File: src/rtl/acc_to_bf16_pipe.sv
// Converts signed fixed-point accumulator lanes to bfloat16 in a two-stage
// valid/ready pipeline. Supports round-to-nearest-even or truncation, selected per beat.
module acc_to_bf16_pipe #(
  parameter int IN_W      = 18,
  parameter int FRAC_BITS = 8,
  parameter int LANES     = 2
) (
  input  logic                  clk,
  input  logic                  rst,
  input  logic                  in_valid,
  output logic                  in_ready,
  input  logic [LANES*IN_W-1:0] in_data,
  input  logic                  in_rne,
  output logic                  out_valid,
  input  logic                  out_ready,
  output logic [LANES*16-1:0]   out_data,
  output logic [LANES-1:0]      out_inexact
);

  localparam int LZ_W = $clog2(IN_W + 1);

  function automatic logic [LZ_W-1:0] f_lzc(input logic [IN_W-1:0] v);
    f_lzc = LZ_W'(IN_W);
    for (int i = 0; i < IN_W; i++) begin
      if (v[i]) f_lzc = LZ_W'(IN_W - 1 - i);
    end
  endfunction

  // Returns {inexact, bf16}. The shifted magnitude has its leading one at
  // the MSB; two zero pad bits keep the guard/sticky slices legal at IN_W=9.
  function automatic logic [16:0] f_round_pack(input logic sgn,
                                                input logic [IN_W-1:0] mag,
                                                input logic [LZ_W-1:0] lz,
                                                input logic rne);
    logic [IN_W-1:0] sh;
    logic [IN_W:0]   tail;
    logic [6:0]      mant;
    logic [7:0]      mant_inc;
    logic            guard;
    logic            sticky;
    logic            inc;
    int              expo;
    sh       = mag << lz;
    tail     = {sh[IN_W-2:0], 2'b00};
    mant     = tail[IN_W -: 7];
    guard    = tail[IN_W-7];
    sticky   = |tail[IN_W-8:0];
    inc      = rne & guard & (sticky | mant[0]);
    mant_inc = {1'b0, mant} + 8'(inc);
    expo     = 127 + IN_W - 1 - FRAC_BITS - int'(lz);
    if (mant_inc[7]) expo = expo + 1;
    if (!sh[IN_W-1]) f_round_pack = '0;
    else f_round_pack = {guard | sticky, sgn, 8'(expo), mant_inc[6:0]};
  endfunction

  logic                  w_adv_p1;
  logic [LANES-1:0]      w_sgn_p0;
  logic [IN_W-1:0]       w_raw_p0 [LANES];
  logic [IN_W-1:0]       w_mag_p0 [LANES];
  logic [LZ_W-1:0]       w_lz_p0  [LANES];
  logic [LANES*16-1:0]   w_bf_p1;
  logic [LANES-1:0]      w_inx_p1;

  logic                  r_vld_p1;
  logic                  r_rne_p1;
  logic [LANES-1:0]      r_sgn_p1;
  logic [IN_W-1:0]       r_mag_p1 [LANES];
  logic [LZ_W-1:0]       r_lz_p1  [LANES];

  logic                  r_vld_p2;
  logic [LANES*16-1:0]   r_bf_p2;
  logic [LANES-1:0]      r_inx_p2;

  assign w_adv_p1 = !r_vld_p2 | out_ready;
  assign in_ready = !r_vld_p1 | w_adv_p1;

  // Stage 0 -> 1: sign/magnitude split and leading-zero count
  always_comb begin
    for (int k = 0; k < LANES; k++) begin
      w_raw_p0[k] = in_data[k*IN_W +: IN_W];
      w_sgn_p0[k] = w_raw_p0[k][IN_W-1];
      w_mag_p0[k] = w_sgn_p0[k] ? (~w_raw_p0[k] + IN_W'(1)) : w_raw_p0[k];
      w_lz_p0[k]  = f_lzc(w_mag_p0[k]);
    end
  end

  always_ff @(posedge clk or posedge rst) begin
    if (rst) begin
      r_vld_p1 <= 1'b0;
    end else if (in_ready) begin
      r_vld_p1 <= in_valid;
    end
  end

  always_ff @(posedge clk) begin
    if (in_valid && in_ready) begin
      r_rne_p1 <= in_rne;
      r_sgn_p1 <= w_sgn_p0;
      for (int k = 0; k < LANES; k++) begin
        r_mag_p1[k] <= w_mag_p0[k];
        r_lz_p1[k]  <= w_lz_p0[k];
      end
    end
  end

  // Stage 1 -> 2: normalise, round and pack
  always_comb begin
    w_bf_p1  = '0;
    w_inx_p1 = '0;
    for (int k = 0; k < LANES; k++) begin
      {w_inx_p1[k], w_bf_p1[k*16 +: 16]} =
        f_round_pack(r_sgn_p1[k], r_mag_p1[k], r_lz_p1[k], r_rne_p1);
    end
  end

  always_ff @(posedge clk or posedge rst) begin
    if (rst) begin
      r_vld_p2 <= 1'b0;
      r_bf_p2  <= '0;
      r_inx_p2 <= '0;
    end else if (w_adv_p1) begin
      r_vld_p2 <= r_vld_p1;
      if (r_vld_p1) begin
        r_bf_p2  <= w_bf_p1;
        r_inx_p2 <= w_inx_p1;
      end
    end
  end

  assign out_valid   = r_vld_p2;
  assign out_data    = r_bf_p2;
  assign out_inexact = r_inx_p2;

endmodule

File: config.mk
export PLATFORM = ihp-sg13g2
export DESIGN_NAME = acc_to_bf16_pipe
export DESIGN_NICKNAME = d
export VERILOG_FILES = /design/src/rtl/acc_to_bf16_pipe.sv
export SDC_FILE = /design/constraint.sdc
export NUM_CORES = 1
export LEC_CHECK = 0
export ABC_AREA = 1
export BUFFER_PORTS_ARGS = -buffer_cell sg13g2_buf_2
export CORE_MARGIN = 17
export CORE_UTILIZATION = 55
export CTS_BUF_LIST = sg13g2_buf_4 sg13g2_buf_8
export CTS_CLUSTER_DIAMETER = 50
export DETAILED_ROUTE_END_ITERATION = 10
export PLACE_DENSITY = 0.77
export SYNTH_ARGS = -nofsm -noshare
export SYNTH_HDL_FRONTEND = slang
export SYNTH_SLANG_ARGS = --single-unit
File: constraint.sdc
create_clock -name clk -period 2.77 [get_ports clk]
set_clock_uncertainty 0.2 [all_clocks]
set_input_delay 0.554 -clock clk [delete_from_list [all_inputs] [get_ports clk]]
set_output_delay 0.554 -clock clk [all_outputs]
set_load 0.02 [all_outputs]
==> results of run 1 <==
## metal layers
| layer | GRT usage | up-vias | wire length, um |
|---|---|---|---|
| Metal1 | - | 3275 | - |
| Metal2 | 0.192 | 2565 | 9150 |
| Metal3 | 0.159 | 63 | 10100 |
| Metal5 | 0 | - | 18 |
| Metal4 | 0 | 3 | 360 |
## worst min-delay path, cell delays in order, from the launching register on
cell and delay (ns):
dfrbpq_1 0.18, nand2_1 0.04, o21ai_1 0.04
## registers in the layout (all words and copies together), names as in the netlist
signal,cells
r_vld_p1,1
r_lz_p1,10
out_data,28
r_mag_p1,36
out_valid,1
r_sgn_p1,2
out_inexact,2
r_rne_p1,1
## logic make-up after synthesis
logic type	count (synthesis)
simple gates	514
compound gates	143
buf+inv	141
flops	81
xor+xnor	28
mux	7
other cells	1
## worst min path at each step
| stage | to | slack [ns] | depth (start not counted) |
|---|---|---|---|
| finish | out_data[24]$_DFFE_PP0P_ | 0.09 | 2 |
| global route | out_data[15]$_DFFE_PP0P_ | 0.10 | 2 |
| CTS | out_data[24]$_DFFE_PP0P_ | 0.09 | 2 |
| detailed placement | out_data[24]$_DFFE_PP0P_ | 0.08 | 2 |
| global placement | out_data[31]$_DFFE_PP0P_ | 0.08 | 2 |
| floorplan | r_mag_p1[0][35]$_DFFE_PP_ | 0.07 | 2 |
## power breakdown
part | total (mW) | internal (mW) | switching, mW
Sequential | 2.00 | 1.89 | 0.103
Clock | 0.782 | 0.463 | 0.318
Combinational | 1.11 | 0.416 | 0.696
Total | 3.89 | 2.77 | 1.12
## synthesized netlist by cell type (all sizes together)
| library cell | n | share of area |
|---|---|---|
| nand2 | 272 | 0.18 |
| nand3 | 97 | 0.080 |
| inv | 93 | 0.047 |
| dfrbpq | 81 | 0.36 |
| nor2 | 78 | 0.053 |
| o21ai | 76 | 0.063 |
| a21oi | 59 | 0.050 |
| buf | 48 | 0.045 |
| xnor2 | 24 | 0.032 |
| nand2b | 16 | 0.013 |
| nand4 | 15 | 0.015 |
| nor3 | 13 | 0.014 |
| and2 | 9 | 0.0074 |
| mux2 | 7 | 0.012 |
| nor2b | 6 | 0.0053 |
| a21o | 5 | 0.0058 |
| nand3b | 5 | 0.0058 |
| xor2 | 4 | 0.0053 |
| a22oi | 2 | 0.0020 |
| nor4 | 2 | 0.0020 |
| a221oi | 1 | 0.0013 |
| and3 | 1 | 0.0012 |
| tiehi | 1 | 0.00066 |
## cell type report
class,instances,area (um2)
Timing Repair Buffer,134,1110
Inverter,93,521
Sequential cell,81,3970
Clock inverter,15,81.6
Fill cell,1082,6730
Multi-Input combinational cell,692,6030
Tie cell,49,356
Clock buffer,17,401
==> reports/results.txt, run 1 <==
Outcome -> finished with violations
Violated checks -> max-fanout violations
# DRC -> 0
Max-Slew Margin vs Limit -> 0.836
Complex-gate fraction of the synthesized area -> 0.121
Slew @ Worst Pin -> 0.411 ns
Antenna violations before repair -> 0
Yosys reg bits -> 81
Worst Path Buf+Inv -> 3
Final slew viol count -> 0
Setup ws final -> 0.336 ns
Power Density -> 312 nW/um2
Placed cells -> 1049
Crit-path max FO -> 7
Hold Slack -> 0.0896 ns
Final worst path period share -> 0.879
Postcts setup bufs -> 0
DRT Pass-1 Iters -> 4
Reg2reg end -> out_data[8]$_DFFE_PP0P_
Critical path depth in cells -> 15
Final Util -> 0.649
Mean area per synthesized cell -> 12.0 um2
Port Buf Inserts -> 76
First-pass GRT wire length -> 32700 um
Slowest stage delay, CP -> 0.25 ns
Setup WS pre-CTS -> 0.254 ns
HPWL after DPL -> 16000 um
Fin. Hold Viols -> 0
Vias in the first global route -> 6102
Most common cell after layout, fill and taps aside -> nand2_1
Placed inst area -> 12000 um2
Clock sinks -> 81
Worst EP arrival -> 2.33 ns
CP Data Required Time -> 2.67 ns
Leak -> 469 nW
TritonCTS clock tree -> built
Worst VDD drop -> 6.19 mV
Worst skew pair latency -> 0.23 ns
Flop-to-flop setup slack -> 0.34 ns
Crit path from -> r_lz_p1[0][0]$_SDFFCE_PP0P_
RSZ-0062 raised after global routing -> no
Fmax -> 411 MHz
Vias per Instance -> 5.46
Routed len/inst -> 18.1 um
Largest delay contributor family on the critical path -> simple AND/OR/NAND/NOR gates
Die Ht -> 176 um
# resized after CTS -> 0
Cell Area, Synth -> 11000 um2
Max-Cap Viols -> 0
1st-iter DRT viols -> 239
Syn Inst Count -> 915
Vias -> 5906
Post-synthesis simple-gate area fraction -> 0.378
CP Capture Type -> register
Share of layout cells above drive strength 1 -> 0.109
Min Clock Period, post-route -> 2.43 ns
Die X -> 176 um
Hold Crit Class -> register to register
Post-synthesis mux area share -> 0.0115
CTS root buffer -> buf_8
CTS Hold Bufs -> 0
GRT Overall Usage -> 0.0871
Fin area -> 12500 um2
Setup violations, final -> 0
Starting density of the core -> 0.574
Hold Crit Start -> out_data[24]$_DFFE_PP0P_
Max-fanout violation count -> 1
Worst Setup Start Kind -> register
GRT Residual Overflow -> 0
# IOs -> 77
CP Capture Point -> out_data[8]$_DFFE_PP0P_
Routed Antenna Nets -> 0
Clock tree buffer depth -> 2
Final WL -> 19600 um
Sequential area share after synthesis -> 0.360
Nets -> 1109
H-Tree Depth -> 4
Site Rows -> 36
Largest family of logic cells by synthesized area -> simple AND/OR/NAND/NOR gates
Total chip power -> 3.89 mW
Clock slew seen by the registers of the worst setup and hold paths -> 0.03 ns
Cts bufs inserted -> 17
Inserted Diodes -> 0
Kind of critical path -> register to register
Most frequent cells in the layout -> 266 x nand2_1, 104 x inv_1, 97 x nand3_1
Synth cell types -> 33
Largest net degree at the start of global routing -> 17
Reg2reg path depth -> 15
Well tap count -> 0
Xor and xnor area share after synthesis -> 0.0369
CP cell instances -> buf_2, buf_1, o21ai_1, nand2_2, nor2_1, nand2_1, a21oi_2, nand4_1, nor3_2, nand3_1, nand2_2, inv_1, nand2_1, nand3_1, o21ai_1
Reg-to-reg startpoint -> r_lz_p1[0][0]$_SDFFCE_PP0P_
Slowest cell on the critical path -> dfrbpq_1
Final std cells w/o fill -> 1081
Final Wtd Congestion -> 0.497
Core Footprint -> 19200 um2
Layout area overhead -> 13.1%
TNS Setup -> 0 ns
Synth Warn # -> 1
Die Area -> 30800 um2
Power figures use the tool's default switching activity.
==> run 2, diff against run 1 <==
CORE_ASPECT_RATIO = 0.8   (was unset)
==> run 2 against run 1 <==
- the flow still finishes with violations (max-fanout violations)
- hold slack worse by 0.0017 ns
- count of clock-buffer cells in the layout is the same
- first-iteration DRC count rose by 27%
- via count grew 1.3%
- largest cell class unchanged
- largest power group unchanged
==> reports/results.txt, run 2 (synthesis gave the netlist of run 1 again) <==
Outcome -> finished with violations
Violated checks -> max-fanout violations
Clock slew seen by the registers of the worst setup and hold paths -> 0.03 ns (about the same)
CTS Hold Bufs -> 0 (unchanged)
Crit-path max FO -> 7 (unchanged)
Min Clock Period, post-route -> 2.37 ns (-0.0596 ns)
TritonCTS clock tree -> built
Fin. Hold Viols -> 0 (unchanged)
Final Util -> 0.653 (+0.00336)
Clock share of power -> 0.204 (+0.003)
CP Data Required Time -> 2.68 ns (about the same)
Leak -> 454 nW (-3.4%)
Reg2reg path depth -> 16 (+1)
CTS root buffer -> buf_8
Nets -> 1109 (unchanged)
Die Ht -> 161 um (-8.5%)
Core Footprint -> 19100 um2 (-0.53%)
GRT Residual Overflow -> 0 (unchanged)
Worst Setup Start Kind -> register
Hold Crit Start -> out_data[1]$_DFFE_PP0P_
Vias in the first global route -> 6217 (+1.9%)
Routed Antenna Nets -> 0 (unchanged)
Sw power -> 1.14 mW (+2.1%)
TNS Setup -> 0 ns (unchanged)
Most common cell after layout, fill and taps aside -> nand2_1
WHS Path Cells -> 2 (unchanged)
Share of layout cells above drive strength 1 -> 0.108 (-0.000925)
# resized after CTS -> 0 (unchanged)
Final std cells w/o fill -> 1081 (unchanged)
Site Rows -> 32 (-11%)
Die X -> 192 um (+9.5%)
Well tap count -> 0 (unchanged)
Setup ws final -> 0.396 ns (+0.0596 ns)
Starting density of the core -> 0.577 (+0.00305)
Setup violations, final -> 0 (unchanged)
Largest register FFs -> 36 (unchanged)
Die Area -> 30900 um2 (+0.20%)
Final Wtd Congestion -> 0.500 (+0.54%)
H-Tree Depth -> 4 (unchanged)
Worst skew pair latency -> 0.23 ns (about the same)
Wire length on Metal2 -> 8960 um (-2.1%)
Reg-to-reg startpoint -> r_lz_p1[0][5]$_SDFFCE_PP0P_
CP Capture Type -> register
1st-iter DRT viols -> 304 (+27%)
Sw frac -> 0.291 (+0.00426)
Seq pwr share -> 0.511 (-0.002)
Crit path from -> r_lz_p1[0][5]$_SDFFCE_PP0P_
Vias -> 5984 (+1.3%)
Final WL -> 20400 um (+4.1%)
Final worst path period share -> 0.857 (-0.0215)
DRT Pass-1 Iters -> 4 (unchanged)
Comb power frac -> 0.285 (about the same)
Slew @ Worst Pin -> 0.299 ns (-0.112 ns)
Worst VDD drop -> 14.3 mV (+130%)
GRT Overall Usage -> 0.0904 (+0.00331)
Total chip power -> 3.91 mW (+0.60%)
Max-Slew Margin vs Limit -> 0.881 (+0.0447)
Fmax -> 421 MHz (+2.5%)
Kind of critical path -> register to register
# IOs -> 77 (unchanged)
RSZ-0062 raised after global routing -> no
Flop-to-flop setup slack -> 0.40 ns (+0.06 ns)
Hold Crit Class -> register to register
Layout area overhead -> 13.1% (about the same)
Max-Cap Viols -> 0 (unchanged)
Setup WS pre-CTS -> 0.253 ns (-0.00167 ns)
Most frequent cells in the layout -> 266 x nand2_1, 104 x inv_1, 97 x nand3_1
Clock tree buffer depth -> 2 (unchanged)
Final slew viol count -> 0 (unchanged)
Clock sinks -> 81 (unchanged)
Antenna violations before repair -> 0 (unchanged)
Inserted Diodes -> 0 (unchanged)
Routed len/inst -> 18.8 um (+4.1%)
Postcts setup bufs -> 0 (unchanged)
Cts bufs inserted -> 17 (unchanged)
Max-fanout violation count -> 1 (unchanged)
Worst EP arrival -> 2.29 ns (-0.04 ns)
Port Buf Inserts -> 76 (unchanged)
Metal3 routed WL -> 11200 um (+11%)
# DRC -> 0 (unchanged)
Placed cells -> 1049 (unchanged)
Vias per Instance -> 5.54 (+1.3%)
Top reg by flops -> r_mag_p1
Power Density -> 314 nW/um2 (+0.61%)
Largest net degree at the start of global routing -> 17 (unchanged)
P_int -> 2.77 mW (about the same)
First-pass GRT wire length -> 34000 um (+4.0%)
Metal4 wire length -> 257 um (-29%)
HPWL after DPL -> 16600 um (+3.3%)
==> run 2: cell types whose count changed in the layout (fill, tap and decap cells not counted) <==
cell | previous run | this run
buf_1 | 57 | 58
buf_2 | 77 | 76
==> run 2: worst max-delay path: stages (launching register included) <==
cell,delay (ns)
dfrbpq_1,0.24
buf_1,0.14
buf_1,0.18
nand2_1,0.08
o21ai_1,0.08
nand2_1,0.11
nor2_2,0.09
nand2_1,0.09
a21oi_2,0.13
nand4_1,0.22
nor3_2,0.17
nand3_1,0.20
nand2_2,0.09
nand2_1,0.07
nand2_1,0.04
nand3_1,0.08
nand2_1,0.04
==> run 2: worst paths after layout <==
check / end
min: out_data[1]$_DFFE_PP0P_
max in group asynchronous: out_data[25]$_DFFE_PP0P_
min reg2reg: out_data[1]$_DFFE_PP0P_
max: out_data[25]$_DFFE_PP0P_
min in group asynchronous: out_data[6]$_DFFE_PP0P_
max reg2reg: out_data[25]$_DFFE_PP0P_
==> run 2: per-layer routing <==
layer,vias up,share of wire,track usage
Metal1,3275,-,-
Metal5,-,0,0
Metal2,2637,0.44,0.186
Metal3,72,0.55,0.175
Metal4,0,0.013,0
==> run 2: final cells by class <==
cell class | count | area (um2)
Fill cell | 1111 | 6630
Multi-Input combinational cell | 692 | 6030
Sequential cell | 81 | 3970
Timing Repair Buffer | 134 | 1110
Inverter | 93 | 521
Clock buffer | 17 | 401
Tie cell | 49 | 356
Clock inverter | 15 | 81.6
==> run 2: stage by stage <==
step	hold slack (ns)	cell area, um2
floorplan	0.0681	11400
global placement	0.0819	12000
detailed placement	0.0818	12000
CTS	0.0922	12500
global route	0.105	12500
finish	0.0879	12500
==> run 2: power by group through the flow <==
| stage | clock (mW) | sequential, mW | combinational, mW |
|---|---|---|---|
| after CTS | 0.810 | 2.00 | 1.12 |
| final | 0.799 | 2.00 | 1.12 |
| after floorplan | 0 | 2.06 | 0.754 |
| after detailed placement | 0 | 2.01 | 1.11 |
| after global placement | 0 | 2.01 | 1.10 |
| after global routing | 0.863 | 2.02 | 1.27 |
==> run 3, diff against run 2 <==
CTS_BUF_LIST = unset   (was sg13g2_buf_4 sg13g2_buf_8)
SKIP_CTS_REPAIR_TIMING = 1   (was unset)
==> run 3 against run 2 <==
- the flow still finishes with violations (max-fanout violations)
- worst setup slack lost 0.033 ns
- clock power rose by 60%
- via count increased by 0.75%
- maximum frequency fell by 1.4%
- design area is 2.8% higher
- wire length increased by 2.2%
- total power grew 13%
- critical path depth did not move
- highest routed layer unchanged
==> reports/results.txt, run 3 (synthesis gave the netlist of run 1 again) <==
Top reg by flops -> r_mag_p1
Nets -> 1109 (unchanged)
Clock slew seen by the registers of the worst setup and hold paths -> 0.03 ns (about the same)
Port Buf Inserts -> 76 (unchanged)
WHS Path Cells -> 2 (unchanged)
Share of layout cells above drive strength 1 -> 0.108 (unchanged)
Flop-to-flop setup slack -> 0.36 ns (-0.03 ns)
Slowest cell on the critical path -> dfrbpq_1
Max-Cap Viols -> 0 (unchanged)
Die Area -> 30900 um2 (unchanged)
# DRC -> 0 (unchanged)
Reg2reg path depth -> 16 (unchanged)
Vias per Instance -> 5.58 (+0.75%)
Kind of critical path -> register to register
Cts bufs inserted -> 17 (unchanged)
CTS root buffer -> buf_8
Worst skew pair latency -> 0.29 ns (+0.06 ns)
Hold Slack -> 0.0874 ns (-0.000534 ns)
Vias in the first global route -> 6217 (unchanged)
Final Util -> 0.671 (+0.0182)
Sw power -> 1.22 mW (+6.6%)
Layout area overhead -> 16.3%
P_int -> 3.19 mW (+15%)
1st-iter DRT viols -> 283 (-6.9%)
Crit-path max FO -> 7 (unchanged)
Worst Setup Start Kind -> register
Setup ws final -> 0.363 ns (-0.0333 ns)
Clock tree buffer depth -> 2 (unchanged)
Fin. Hold Viols -> 0 (unchanged)
Clock share of power -> 0.291 (+0.087)
Reg2reg end -> out_data[25]$_DFFE_PP0P_
DRT Pass-1 Iters -> 4 (unchanged)
Largest register FFs -> 36 (unchanged)
# IOs -> 77 (unchanged)
Final Wtd Congestion -> 0.500 (unchanged)
Site Rows -> 32 (unchanged)
Hold EP -> out_data[1]$_DFFE_PP0P_
Antenna violations before repair -> 0 (unchanged)
H-Tree Depth -> 4 (unchanged)
Die Ht -> 161 um (unchanged)
Worst VDD drop -> 20.5 mV (+43%)
Seq pwr share -> 0.454 (-0.057)
Hold Crit Start -> out_data[1]$_DFFE_PP0P_
Sw frac -> 0.276 (-0.0155)
Final WL -> 20800 um (+2.2%)
Largest delay contributor family on the critical path -> simple AND/OR/NAND/NOR gates
Well tap count -> 0 (unchanged)
Total chip power -> 4.41 mW (+13%)
Most common cell on crit path -> nand2_1
Top Layer Used -> Metal4
Max-Slew Margin vs Limit -> 0.881 (about the same)
Fillers -> 1064 (-4.2%)
CP Data Required Time -> 2.75 ns (+0.07 ns)
Reg-to-reg startpoint -> r_lz_p1[0][5]$_SDFFCE_PP0P_
Leak -> 446 nW (-1.6%)
Routed Antenna Nets -> 0 (unchanged)
HPWL after DPL -> 16600 um (unchanged)
Metal3 routed WL -> 11300 um (+0.87%)
Setup WS pre-CTS -> 0.253 ns (unchanged)
Metal4 wire length -> 232 um (-9.7%)
Min Clock Period, post-route -> 2.41 ns (+0.0333 ns)
Inserted Diodes -> 0 (unchanged)
Violated checks -> max-fanout violations
Vias -> 6029 (+0.75%)
Worst EP arrival -> 2.39 ns (+0.10 ns)
Outcome -> finished with violations
First-pass GRT wire length -> 34700 um (+2.0%)
TNS Setup -> 0 ns (unchanged)
Critical path depth in cells -> 16 (unchanged)
Fmax -> 415 MHz (-1.4%)
Clock sinks -> 81 (unchanged)
TritonCTS clock tree -> built
Final slew viol count -> 0 (unchanged)
CP Capture Type -> register
RSZ-0062 raised after global routing -> no
Starting density of the core -> 0.577 (unchanged)
Power Density -> 344 nW/um2 (+9.5%)
Largest net degree at the start of global routing -> 17 (unchanged)
Crit path from -> r_lz_p1[0][5]$_SDFFCE_PP0P_
Most frequent cells in the layout -> 266 x nand2_1, 104 x inv_1, 97 x nand3_1
Setup violations, final -> 0 (unchanged)
Hold Crit Class -> register to register
GRT Residual Overflow -> 0 (unchanged)
Slew @ Worst Pin -> 0.299 ns (-0.000360 ns)
Core Footprint -> 19100 um2 (unchanged)
Final worst path period share -> 0.869 (+0.0120)
GRT Overall Usage -> 0.0919 (+0.00155)
Slowest stage delay, CP -> 0.24 ns (about the same)
Wire length on Metal2 -> 9330 um (+4.1%)
CP cell instances -> buf_1, buf_1, nand2_1, o21ai_1, nand2_1, nor2_2, nand2_1, a21oi_2, nand4_1, nor3_2, nand3_1, nand2_2, nand2_1, nand2_1, nand3_1, nand2_1
Routed len/inst -> 19.3 um (+2.2%)
Die X -> 192 um (unchanged)
Max-fanout violation count -> 1 (unchanged)
Worst Path Buf+Inv -> 2 (unchanged)
Most common cell after layout, fill and taps aside -> nand2_1
Comb power frac -> 0.255 (-0.030)
==> run 3: changes by cell type in the layout (fill, tap and decap cells not counted) <==
cell	change
buf_16	+16
buf_8	-16
==> run 3: cell type report <==
type | instances | area, um2 | area share
Sequential cell | 81 | 3970 | 0.310
Inverter | 93 | 521 | 0.0406
Tie cell | 49 | 356 | 0.0277
Clock inverter | 15 | 81.6 | 0.00637
Multi-Input combinational cell | 692 | 6030 | 0.471
Timing Repair Buffer | 134 | 1110 | 0.0866
Clock buffer | 17 | 749 | 0.0585
==> run 3: worst max path at each step <==
stage / endpoint / slack (ns)
floorplan: r_lz_p1[0][0]$_SDFFCE_PP0P_ / 0.56
detailed placement: r_lz_p1[0][0]$_SDFFCE_PP0P_ / 0.25
finish: out_data[25]$_DFFE_PP0P_ / 0.36
global route: out_data[25]$_DFFE_PP0P_ / 0.11
global placement: r_lz_p1[0][0]$_SDFFCE_PP0P_ / 0.34
CTS: out_data[25]$_DFFE_PP0P_ / 0.41
==> run 3: tightest hold or removal path, delay by kind of cell, from the launching register on <==
family	cells	cell delay, ns
compound gates	1	0.04
flops	1	0.18
simple gates	1	0.04
==> run 3: per-stage QoR <==
stage	instance area (um2)	instances
6_report	12800	1081
5_1_grt	12800	1081
4_1_cts	12800	1081
3_5_place_dp	12000	1049
3_3_place_gp	12000	1049
2_1_floorplan	11400	963
==> run 3: power by group through the flow <==
stage	Clock (mW)	Combinational (mW)	Sequential, mW
4_1_cts	1.29	1.12	2.00
2_1_floorplan	0	0.754	2.06
5_1_grt	1.35	1.27	2.03
3_3_place_gp	0	1.10	2.01
3_5_place_dp	0	1.11	2.01
6_report	1.28	1.12	2.00
==> run 3: metal layers <==
layer,vias to the layer above,track usage
Metal2,2694,0.195
Metal4,0,0
Metal1,3278,-
Metal5,-,0
Metal3,57,0.174
